--- src/rtl/pipe_pkg.sv ---
// pipe_pkg: types and constants shared by the pipeline stage registers.
//   DEF_EXC_W       default exception-code width
//   DEF_HANDLER_PC  default PC presented on an exception redirect
//   EXC_*           exception-code values carried in the exccode field
//   pipe_state_e    occupancy state of a stage buffer (EMPTY/ONE/TWO)
//   stage_meta_t    pc/exccode/bd bundle at the default widths
package pipe_pkg;

  localparam int          DEF_EXC_W      = 5;
  localparam logic [31:0] DEF_HANDLER_PC = 32'h0000_4180;

  localparam logic [DEF_EXC_W-1:0] EXC_INT  = 5'd0;
  localparam logic [DEF_EXC_W-1:0] EXC_ADEL = 5'd4;
  localparam logic [DEF_EXC_W-1:0] EXC_ADES = 5'd5;
  localparam logic [DEF_EXC_W-1:0] EXC_SYS  = 5'd8;
  localparam logic [DEF_EXC_W-1:0] EXC_BP   = 5'd9;
  localparam logic [DEF_EXC_W-1:0] EXC_RI   = 5'd10;
  localparam logic [DEF_EXC_W-1:0] EXC_OV   = 5'd12;

  typedef enum logic [1:0] {
    EMPTY = 2'd0,
    ONE   = 2'd1,
    TWO   = 2'd2
  } pipe_state_e;

  typedef struct packed {
    logic [31:0]          pc;
    logic [DEF_EXC_W-1:0] exccode;
    logic                 bd;
  } stage_meta_t;

endpackage

--- src/rtl/pipe_stage_buf.sv ---
// pipe_stage_buf: pipeline boundary register with valid/ready handshake,
// flush and exception redirect.
//
// Build option: PIPE_SKID_EN
//   defined   - 2-entry skid buffer, s_ready registered (no m_ready->s_ready path)
//   undefined - single register, s_ready = m_ready || !m_valid
//
// Ports:
//   clk, reset                 clock, async active-low reset
//   s_valid/s_ready            upstream handshake
//   s_pc/s_payload/s_exccode/s_bd  upstream entry fields
//   flush                      discard all entries, outputs cleared
//   req                        discard all entries, present redirect bubble
//   m_valid/m_ready            downstream handshake
//   m_pc/m_payload/m_exccode/m_bd  downstream entry fields
//
// state | meaning
// EMPTY | no entry held, m_valid=0
// ONE   | main register holds the head entry
// TWO   | main holds head, skid holds the next entry (skid build only)
module pipe_stage_buf
  import pipe_pkg::*;
#(
  parameter int          PAYLOAD_W  = 128,
  parameter int          EXC_W      = DEF_EXC_W,
  parameter logic [31:0] HANDLER_PC = DEF_HANDLER_PC
) (
  input  logic                 clk,
  input  logic                 reset,
  input  logic                 s_valid,
  output logic                 s_ready,
  input  logic [31:0]          s_pc,
  input  logic [PAYLOAD_W-1:0] s_payload,
  input  logic [EXC_W-1:0]     s_exccode,
  input  logic                 s_bd,
  input  logic                 flush,
  input  logic                 req,
  output logic                 m_valid,
  input  logic                 m_ready,
  output logic [31:0]          m_pc,
  output logic [PAYLOAD_W-1:0] m_payload,
  output logic [EXC_W-1:0]     m_exccode,
  output logic                 m_bd
);

  typedef struct packed {
    logic [PAYLOAD_W-1:0] payload;
    logic [31:0]          pc;
    logic [EXC_W-1:0]     exccode;
    logic                 bd;
  } entry_t;

  pipe_state_e state_q, state_d;
  entry_t      main_q, main_d;
  entry_t      in_entry;
  entry_t      redir_entry;
  logic        push, pop;

  assign in_entry    = '{payload: s_payload, pc: s_pc, exccode: s_exccode, bd: s_bd};
  assign redir_entry = '{payload: '0, pc: HANDLER_PC, exccode: '0, bd: 1'b0};

  assign m_valid   = (state_q != EMPTY);
  assign m_pc      = main_q.pc;
  assign m_payload = main_q.payload;
  assign m_exccode = main_q.exccode;
  assign m_bd      = main_q.bd;

`ifdef PIPE_SKID_EN
  entry_t skid_q, skid_d;
  logic   s_ready_q, s_ready_d;

  assign s_ready = s_ready_q;
`else
  assign s_ready = m_ready || !m_valid;
`endif

  assign push = s_valid && s_ready;
  assign pop  = m_valid && m_ready;

  always_comb begin
    state_d = state_q;
    main_d  = main_q;
`ifdef PIPE_SKID_EN
    skid_d  = skid_q;
`endif
    // req and flush both drop any concurrent push; req wins over flush.
    if (req) begin
      state_d = EMPTY;
      main_d  = redir_entry;
`ifdef PIPE_SKID_EN
      skid_d  = '0;
`endif
    end else if (flush) begin
      state_d = EMPTY;
      main_d  = '0;
`ifdef PIPE_SKID_EN
      skid_d  = '0;
`endif
    end else begin
`ifdef PIPE_SKID_EN
      unique case (state_q)
        EMPTY: begin
          if (push) begin
            main_d  = in_entry;
            state_d = ONE;
          end
        end
        ONE: begin
          if (push && pop) begin
            main_d = in_entry;
          end else if (push) begin
            skid_d  = in_entry;
            state_d = TWO;
          end else if (pop) begin
            state_d = EMPTY;
          end
        end
        TWO: begin
          // s_ready is low here, so only a pop can happen.
          if (pop) begin
            main_d  = skid_q;
            state_d = ONE;
          end
        end
        default: state_d = EMPTY;
      endcase
`else
      if (push) begin
        main_d  = in_entry;
        state_d = ONE;
      end else if (pop) begin
        state_d = EMPTY;
      end
`endif
    end
  end

`ifdef PIPE_SKID_EN
  // Registered copy of (next state != TWO), so s_ready tracks state without
  // any combinational dependence on m_ready.
  assign s_ready_d = (state_d != TWO);
`endif

  always_ff @(posedge clk or negedge reset) begin
    if (!reset) begin
      state_q   <= EMPTY;
      main_q    <= '0;
`ifdef PIPE_SKID_EN
      skid_q    <= '0;
      s_ready_q <= 1'b1;
`endif
    end else begin
      state_q   <= state_d;
      main_q    <= main_d;
`ifdef PIPE_SKID_EN
      skid_q    <= skid_d;
      s_ready_q <= s_ready_d;
`endif
    end
  end

endmodule

--- config.mk ---
export PLATFORM = asap7
export DESIGN_NAME = pipe_stage_buf
export DESIGN_NICKNAME = d
export VERILOG_FILES = /design/src/rtl/pipe_pkg.sv /design/src/rtl/pipe_stage_buf.sv
export SDC_FILE = /design/constraint.sdc
export NUM_CORES = 1
export LEC_CHECK = 0
export BUFFER_PORTS_ARGS = -buffer_cell BUFx2_ASAP7_75t_R
export CELL_PAD_IN_SITES_DETAIL_PLACEMENT = 0
export CELL_PAD_IN_SITES_GLOBAL_PLACEMENT = 1
export CORE_UTILIZATION = 41
export CORNER = TC
export DETAILED_ROUTE_END_ITERATION = 7
export GPL_TIMING_DRIVEN = 0
export PLACE_DENSITY_LB_ADDON = 0.3
export SLEW_MARGIN = 10
export SYNTH_ARGS = -nofsm -noshare
export SYNTH_HDL_FRONTEND = slang
export SYNTH_SLANG_ARGS = --single-unit
--- constraint.sdc ---
# times in ps, capacitances in fF
create_clock -name clk -period 375 [get_ports clk]
set_input_delay 18.75 -clock clk [delete_from_list [all_inputs] [get_ports clk]]
set_output_delay 18.75 -clock clk [all_outputs]
set_load 5 [all_outputs]
==> flow_metrics.tcl, run 1 <==
set metrics [dict create \
    die_y_um 17.43 \
    dp_slack_ps 124.6 \
    synth_fa_ha_area_share_pct 0 \
    setup_violations 0 \
    path_class "reg2reg" \
    pwr_density_cell_nw_per_um2 5884 \
    power_mw 1.050 \
    crit_chain "NOR2x2, OA21x2, BUFx2, BUFx2, AO22x2, BUFx2" \
    synth_compound_area_share_pct 23.63 \
    ff2ff_path_depth 6 \
    finalCriticalPeriod_ps 272.1 \
    slew_headroom_pct 65.48 \
    postCtsSetupBuffers 0 \
    finalNonFillerCells 1726 \
    ys.warnings.count 1 \
    cpMostUsedCell "BUFx2" \
    overflow 0 \
    die_x_um 17.43 \
    timing.final.hold_violations 4 \
    skew_ps 4.451 \
    drc 0 \
    startpoint "state_q[0]" \
    r2r_end "m_payload[60]" \
    reg2reg_slack_ps 103 \
    cp-endpoint "m_payload[60]" \
    synthTopCellsByArea "DFFASRHQNx1 65%, AO22x1 13%, AO22x2 10%" \
    start_util_pct 41.92 \
    drtIter0Drc 123 \
    dp_hpwl_um 1886 \
    peakVddDrop_mv 3.754 \
    antenna_left 0 \
    first_global_vias 8151 \
    die_area_sq_um 303.6 \
    cts_tree "done" \
    synth_comb_area_leader "compound AO/OA/AOI/OAI gates" \
    nNetsFinal 1773 \
    antenna_cells 0 \
    gp_congestion 0.5613 \
    grt_pass1_wl_um 4125 \
    avgRoutedWirePerCell_um 1.828 \
    viasPerCell 5.838 \
    vias 10077 \
    setup_tns_ps 0 \
    clock-sinks 167 \
    yosysTopAreaCell "DFFASRHQNx1" \
    rows 56 \
    cp_max_fo 10 \
    worst_slew_pin_slew_ps 110.5 \
    post-route-period-util_pct 72.55 \
    startpoint_type "flip-flop" \
    wirelength_um 3155 \
    r2r-start "state_q[0]" \
    worstPathRequired_ps 438 \
    fin_ws_ps 102.9 \
    syn_avg_cell_area_sq_um 0.1787 \
    holdCritPathClass "in2reg" \
    top_level_ports 340 \
    ys_seq_area_share_pct 64.89 \
    power_leakage_nw 141.2 \
    clk_pin_slew_worst_paths_ps 18 \
    synth_xor_area_share_pct 0 \
    slew_violations 0 \
    worst_path_dominant_cell_family "buffers and inverters" \
    core-area_sq_um 232.7 \
    cts_inserted_buffers 17 \
    dpl.cell_count 1165 \
    synthSimpleGateAreaFrac_pct 0.4185 \
    h-tree-depth 4 \
    critPathBufInv 3 \
    violations "negative hold slack" \
    clockBufferDepth 2 \
    status "finished, violations left" \
    grt_max_degree 62 \
    syn_inst 546 \
    path_depth 6 \
    track_usage_pct 10.71 \
    drtPass1Iterations 4 \
    worstPathArrival_ps 335 \
    hold_slack_ps -19.62 \
    cts_hold_buf 241 \
    rsz0062_at_grt "no" \
    synth_cell_types 13 \
    netlist.area_leader.share_pct 64.89 \
    cp_slowest_stage_delay_ps 71 \
    portBuffers 339 \
    ys_ff_latch 167 \
    clk_latency_ps 82 \
    syn2layout_area_growth_pct 82.99 \
    fmax_mhz 3676 \
    cp_slowest_cell "DFFASRHQNx1" \
    cap_violations 0 \
    worstSetupEndpointType "flip-flop" \
    root_buffer "BUFx4" \
    synth_area_sq_um 97.56 \
    drive_gt1_share_pct 62.70 \
]
-- registers in the layout, indices dropped and copies added, names as in the netlist --
name / count
m_payload: 128
m_pc: 32
m_exccode: 5
m_bd: 1
state_q: 1
-- per-layer routing --
layer,vias up,track usage [%],wire length [um]
M3,926,19.08,1513
M7,-,0,0
M2,5251,23.40,993
M4,172,6.760,503
M6,0,0,0
M5,4,4.319,144
M1,3724,-,-
-- layout make-up --
class | count | area (sq um)
Timing Repair Buffer | 870 | 64.30
Sequential cell | 167 | 63.31
Fill cell | 986 | 54.18
Multi-Input combinational cell | 172 | 23.46
Inverter | 170 | 7.465
Tie cell | 167 | 7.305
Clock buffer | 21 | 3.995
Buffer | 36 | 3.281
Tap cell | 112 | 3.266
Clock inverter | 11 | 2.143
-- kinds of logic (layout without fill, tap and decap cells) --
family / after synthesis / after routing
compound gates: 168 / 168
buf+inv: 206 / 1108
flops: 167 / 167
other cells: 1 / 167
simple gates: 4 / 4
-- stage by stage --
step | hold WS (ps) | util [%] | instance area (sq um)
after global placement | 41.69 | 57.07 | 132.8
after floorplan | -2.413 | - | 104.8
after CTS | -48.75 | 67.69 | 157.5
after global routing | -23.02 | 76.72 | 178.5
final | -19.62 | 76.72 | 178.5
after detailed placement | 39.77 | 57.46 | 133.7
-- worst min path at each step --
stage                        from              to  slack [ps]  depth (start not counted)
floorplan                   reset            m_bd          -2                          0
global placement    s_payload[89]   m_payload[89]          42                          2
detailed placement          reset  m_payload[107]          40                          1
CTS                  s_exccode[1]    m_exccode[1]         -49                          2
global route                  req         m_pc[8]         -23                          3
finish                        req        m_pc[14]         -20                          3
-- tightest hold or removal path: cells and delay by family --
kind,cells,cell delay (ps)
AOI/OAI and AO/OA,1,23
buffers and inverters,2,37
-- cells in the mapped netlist --
cell type	count
AO221x1	3
NOR2x1	1
DFFASRHQNx1	167
TIEHIx1	1
BUFx6f	9
AO22x2	70
OA21x2	2
AND3x1	2
AO22x1	93
INVx1	169
NOR2x2	1
BUFx2	27
INVx3	1
-- power breakdown --
group          switching (mW)  internal (mW)
registers             0.00548          0.335
logic                   0.120          0.124
clock network           0.226          0.239
total                   0.352          0.699
-- cells in the final DEF, fill, tap and decap left out --
cell and n:
BUFx2 894, INVx1 169, DFFASRHQNx1 167, TIEHIx1 167, AO22x1 93, AO22x2 70
BUFx10 17, BUFx6f 9, INVx6 4, AO221x1 3, BUFx8 3, CKINVDCx6p67 3
INVx5 3, OA21x2 2, AND3x1 2, BUFx24 2, NOR2x2 1, INVx3 1
NOR2x1 1, BUFx4 1, CKINVDCx5p33 1, BUFx5 1
No activity file was read; power rests on OpenSTA's default activity.
==> inputs of run 2 (changes only) <==
- ABC_AREA: default -> 1
- CORE_UTILIZATION: 41 -> 38
- clock period: 375 -> 226 ps (I/O delays scaled with it)
==> run 2 against run 1 <==
  * The flow finishes with violations (negative setup slack)
  * Core utilization decreased by 16 points
  * Critical path type unchanged
  * Hold slack improved by 29 ps
  * Clock-buffer cell count increased by 5
  * Wire length increased by 28%
  * Largest cell class unchanged
  * First-iteration DRC count increased by 59%
  * Final cell count increased by 33%
  * Area after synthesis increased by 51%
==> flow_metrics.tcl, run 2 <==
set metrics [dict create \
    timing.final.hold_violations 0 \
    syn2layout_area_growth_pct 56.43 \
    rows 72 \
    cts_inserted_buffers 17 \
    violations "negative setup slack" \
    clock-sinks 167 \
    drive_gt1_share_pct 52.82 \
    final_common_cell "BUFx2" \
    grt_pass1_wl_um 6173 \
    skew_ps 4.689 \
    vias 12851 \
    start_util_pct 38.67 \
    holdCritPathClass "in2async" \
    peakVddDrop_mv 4.365 \
    startpoint_type "flip-flop" \
    yosysTopAreaCell "DFFASRHQNx1" \
    antenna_cells 0 \
    startpoint "state_q[0]" \
    final_cell_mix "895 x BUFx2, 328 x NAND2x1, 173 x INVx1" \
    path_class "reg2reg" \
    syn_avg_cell_area_sq_um 0.1363 \
    drtIter0Drc 196 \
    netlist.area_leader.share_pct 42.84 \
    cap_violations 0 \
    fmax_mhz 4140 \
    worst_slew_pin_slew_ps 171.0 \
    setup_tns_ps -1497 \
    synth_most_common_cell "NAND2x1" \
    overflow 0 \
    reg2reg_slack_ps -16 \
    ys_seq_area_share_pct 42.84 \
    synth_area_sq_um 147.8 \
    worstSetupEndpointType "flip-flop" \
    portBuffers 339 \
    synth_cell_types 14 \
    wirelength_um 4031 \
    hold_slack_ps 8.911 \
    syn_inst 1084 \
    drc 0 \
    fin_ws_ps -15.55 \
    clk_pin_slew_worst_paths_ps 17 \
    die_area_sq_um 471.7 \
    cp_max_fo 10 \
    slew_headroom_pct 46.57 \
    status "finished, violations left" \
    core-area_sq_um 382.1 \
    dp_hpwl_um 2795 \
    top_level_ports 340 \
    yosys_most_used_dff "DFFASRHQNx1" \
    cts_tree "done" \
    async_reset_ff_share_pct 100.0 \
    wl_m2_um 1480 \
    ys.warnings.count 1 \
    worstPathRequired_ps 292 \
    clk_latency_ps 86 \
    avgRoutedWirePerCell_um 1.763 \
    m3_length_um 1955 \
    setup_violations 158 \
    gp_congestion 0.5715 \
    slew_violations 0 \
    die_y_um 21.72 \
    rsz0062_at_grt "yes" \
    clockBufferDepth 2 \
    pwr_density_cell_nw_per_um2 8812 \
    power_mw 2.037 \
    r2r-start "state_q[0]" \
    first_global_vias 12065 \
    synthTopCellsByArea "DFFASRHQNx1 43%, NAND2x1 19%, NAND3x1 18%" \
    finalCriticalPeriod_ps 241.6 \
    largest_register_ff_count 128 \
    viasPerCell 5.619 \
    finish.utilization_pct 60.49 \
    yosys-top-cells-count "329 x NAND2x1, 174 x INVx1, 167 x DFFASRHQNx1" \
    track_usage_pct 10.24 \
    power_leakage_nw 185.2 \
    nNetsFinal 2303 \
    ys_ff_latch 167 \
    grt_max_degree 72 \
    drtPass1Iterations 4 \
    h-tree-depth 4 \
    die_x_um 21.72 \
    post-route-period-util_pct 106.9 \
    antenna_left 0 \
    routed-wl-m4_um 371 \
    root_buffer "BUFx4" \
    worstPathArrival_ps 308 \
]
run 2: changes by cell type after synthesis, sizes merged, moves of 3 or more:
cell   change
NAND2    +329
BUF       +37
INV        +4
OAI21      +3
NOR2       +3
AOI21      +3
AO221      -3
AO22     -163
AND2     +163
NAND3    +166
run 2: worst max-delay path, stage by stage, from the launching register on:
cell	delay (ps)
DFFASRHQNx1	68
NOR2x1	26
OAI21x1	21
BUFx6f	25
BUFx12f	23
BUFx6f	26
NAND2x1	13
NAND2x1	12
run 2: worst paths after layout:
kind	end	depth (start not counted)
max	m_payload[107]	7
min reg2reg	m_payload[5]	3
max reg2reg	m_payload[107]	7
max in group asynchronous	m_payload[39]	7
min in group clk	m_payload[119]	6
min	m_exccode[0]	5
run 2: repair_timing:
| action | 4_1_cts | 5_1_grt |
|---|---|---|
| cloned | 0 | 2 |
| hold endpoints to repair | 263 | 54 |
| gates resized for setup | 43 | 25 |
| setup buffers | 0 | 4 |
| hold buffers | 354 | 161 |
| pin swaps | 1 | 2 |
| endpoints found under the setup margin | 163 | 163 |
run 2: metal layers:
metal  share of wire (%)  GRT usage [%]  vias up
M1                     -              -     5113
M2                    37          22.00     6825
M3                    48          19.96      696
M4                   9.2          4.131      213
M5                   5.4          4.240        4
M6                  0.17              0        0
M7                     0         0.1422        -
run 2: cells by family after synthesis:
group	synth area share [%]
and+or+nand+nor	47.48
other	0.02960
AOI/OAI and AO/OA	0.4736
DFF	42.84
buffers and inverters	9.176
run 2: per-stage QoR:
step / area (sq um) / setup WS (ps) / cells
2_1_floorplan: 155.2 / -9.673 / 1250
3_3_place_gp: 184.1 / -114.7 / 1733
3_5_place_dp: 185.1 / -36.93 / 1735
4_1_cts: 217.4 / -19.15 / 2120
5_1_grt: 231.2 / -26.81 / 2287
6_report: 231.2 / -15.55 / 2287
run 2: cell type report:
type                    count  area, sq um
repair buffers            862        63.77
fillers                  2034        151.0
multi-input cells         669        70.92
clock inverters             5       0.4082
inverters                 174        7.625
flip-flops and latches    167        63.31
plain buffers              73        8.967
tie cells                 167        7.305
well taps                 144        4.199
clock buffers              26        4.651
run 2: where the power goes:
group          internal, mW  leakage (nW)  total [mW]  switching (mW)
Sequential            0.606          25.3       0.619          0.0124
Clock                 0.424          7.23       0.761           0.337
Combinational         0.290           153       0.657           0.367
Total                  1.32           185        2.04           0.717
==> inputs of run 3 (changes only) <==
- REMOVE_ABC_BUFFERS: default -> 1
==> run 3 against run 2 <==
  * The run still ends with negative setup slack unresolved
  * First-iteration DRC count rose by 8.7%
  * Global-route usage rose by 0.37 points
  * Non-clock buffer count grew 49
  * Sequential cell count stayed put
  * Core utilization rose by 6.8 points
  * Worst setup slack got worse by 25 ps
  * Cell area is 11% higher
  * Fmax shrank 9.3%
  * Critical path depth increased by 2
  * Highest routed layer is now M5
==> flow_metrics.tcl, run 3 (synthesis results as in run 2) <==
set metrics [dict create \
    crit_chain "BUFx3, NOR2x2, OAI21x1, BUFx3, BUFx12f, BUFx12f, BUFx12f, NAND2x2, NAND2x1" \
    largest_register_ff_count 128 \
    vias 13430 \
    syn2layout_area_growth_pct 74.08 \
    track_usage_pct 10.61 \
    worst_path_dominant_cell_family "buffers and inverters" \
    power_mw 2.243 \
    gp_congestion 0.5380 \
    overflow 0 \
    drtIter0Drc 213 \
    dp_hpwl_um 2689 \
    cpMostUsedCell "BUFx12f" \
    first_global_vias 12482 \
    reg2reg_slack_ps -40 \
    rsz0062_at_grt "yes" \
    viasPerCell 5.747 \
    final_cell_mix "855 x BUFx2, 206 x NAND2x1, 171 x INVx1" \
    clk_pin_slew_worst_paths_ps 16 \
    worstPathArrival_ps 332 \
    nNetsFinal 2352 \
    drc 0 \
    cts_tree "done" \
    die_y_um 21.72 \
    p_int_mw 1.486 \
    die_x_um 21.72 \
    violations "negative setup slack" \
    final_common_cell "BUFx2" \
    grt_pass1_wl_um 6435 \
    clock-sinks 167 \
    timing.final.hold_violations 0 \
    root_buffer "BUFx4" \
    fill_cells 1764 \
    antenna_cells 0 \
    grt_max_degree 51 \
    holdCritPathClass "in2reg" \
    clk_latency_ps 85 \
    slew_violations 0 \
    peakVddDrop_mv 5.856 \
    cp_max_fo 8 \
    cts_inserted_buffers 17 \
    rows 72 \
    setup_violations 148 \
    switching_power_mw 0.7569 \
    hold_slack_ps 8.357 \
    startpoint_type "flip-flop" \
    dp_slack_ps -163.6 \
    pwr-share-comb_pct 35.4 \
    post-route-period-util_pct 117.8 \
    critPathBufInv 5 \
    worstPathRequired_ps 291 \
    cp_slowest_cell "DFFASRHQNx1" \
    fmax_mhz 3755 \
    power_frac_seq_pct 27.6 \
    die_area_sq_um 471.7 \
    worst_slew_pin_slew_ps 115.0 \
    wirelength_um 4284 \
    avgRoutedWirePerCell_um 1.833 \
    finalCriticalPeriod_ps 266.3 \
    core-area_sq_um 382.1 \
    slew_headroom_pct 64.06 \
    cp_slowest_stage_delay_ps 61 \
    cap_violations 0 \
    clockBufferDepth 2 \
    portBuffers 339 \
    path_class "reg2reg" \
    h-tree-depth 4 \
    fin_ws_ps -40.34 \
    antenna_left 0 \
    worstSetupEndpointType "flip-flop" \
    p_clk_share_pct 37.0 \
    switching_share_pct 33.74 \
    status "finished, violations left" \
    drtPass1Iterations 4 \
    drive_gt1_share_pct 59.83 \
    power_leakage_nw 233.5 \
    top_level_ports 340 \
    pwr_density_cell_nw_per_um2 8720 \
    start_util_pct 38.67 \
    skew_ps 5.207 \
]
-- run 3: changes by cell type in the layout (fill, tap and decap cells not counted), moves of 6 or more --
cell	delta
BUFx8	+6
BUFx3	+12
BUFx6f	+9
NAND2x2	+122
BUFx16f	+12
BUFx2	-40
BUFx12f	+50
NAND2x1	-122
-- run 3: worst reg2reg max path, stage by stage, from the launching register on --
cell and delay, ps:
DFFASRHQNx1 61, BUFx3 25, NOR2x2 12, OAI21x1 19
BUFx3 31, BUFx12f 25, BUFx12f 20, BUFx12f 26
NAND2x2 15, NAND2x1 12
-- run 3: timing repair --
action	in CTS	in global routing
cloned	8	0
endpoints found under the setup margin	162	197
pin swaps	30	22
hold buffers	366	153
gates resized for setup	245	25
setup buffers	64	6
endpoints found under the hold margin	243	116
-- run 3: final cells by class --
cell class	instances	area [sq um]	area share (%)
Multi-Input combinational cell	669	78.75	30.61
Tie cell	167	7.305	2.840
Inverter	174	7.655	2.976
Sequential cell	167	63.31	24.61
Timing Repair Buffer	984	90.28	35.10
Clock inverter	3	0.2333	0.09069
Tap cell	144	4.199	1.632
Clock buffer	29	5.511	2.142
-- run 3: final timing paths --
path,to,cells past startpoint,startpoint
max,m_payload[80],9,state_q[0]
min,m_payload[32],4,req
max reg2reg,m_payload[80],9,state_q[0]
min reg2reg,m_pc[10],3,m_pc[10]
max in group asynchronous,m_payload[81],10,reset
min in group asynchronous,m_payload[4],7,reset
-- run 3: power groups by stage --
stage	logic [mW]	registers (mW)	clock network (mW)
after floorplan	0.351	0.631	0
after global routing	0.826	0.620	0.867
final	0.794	0.619	0.831
after global placement	0.512	0.633	0
after CTS	0.744	0.619	0.844
after detailed placement	0.533	0.632	0
-- run 3: metrics by stage --
stage,setup TNS [ps],cell area [sq um],util [%],std cells
after CTS,-4533,245.5,64.24,2184
after detailed placement,-14861,190.7,49.91,1718
after global placement,-449480,178.0,46.58,1660
after global routing,-5595,257.2,67.32,2337
final,-4300,257.2,67.32,2337
after floorplan,-301858,149.1,-,1177
-- run 3: per-layer routing --
| layer | part of all wire [%] | routed length (um) | GRT usage (%) | up-vias |
|---|---|---|---|---|
| M1 | - | - | - | 5208 |
| M5 | 4.2 | 179 | 3.326 | 0 |
| M2 | 35 | 1478 | 22.60 | 7220 |
| M3 | 51 | 2180 | 21.46 | 805 |
| M7 | 0 | 0 | 0 | - |
| M6 | 0 | 0 | 0 | 0 |
| M4 | 10 | 445 | 4.604 | 197 |
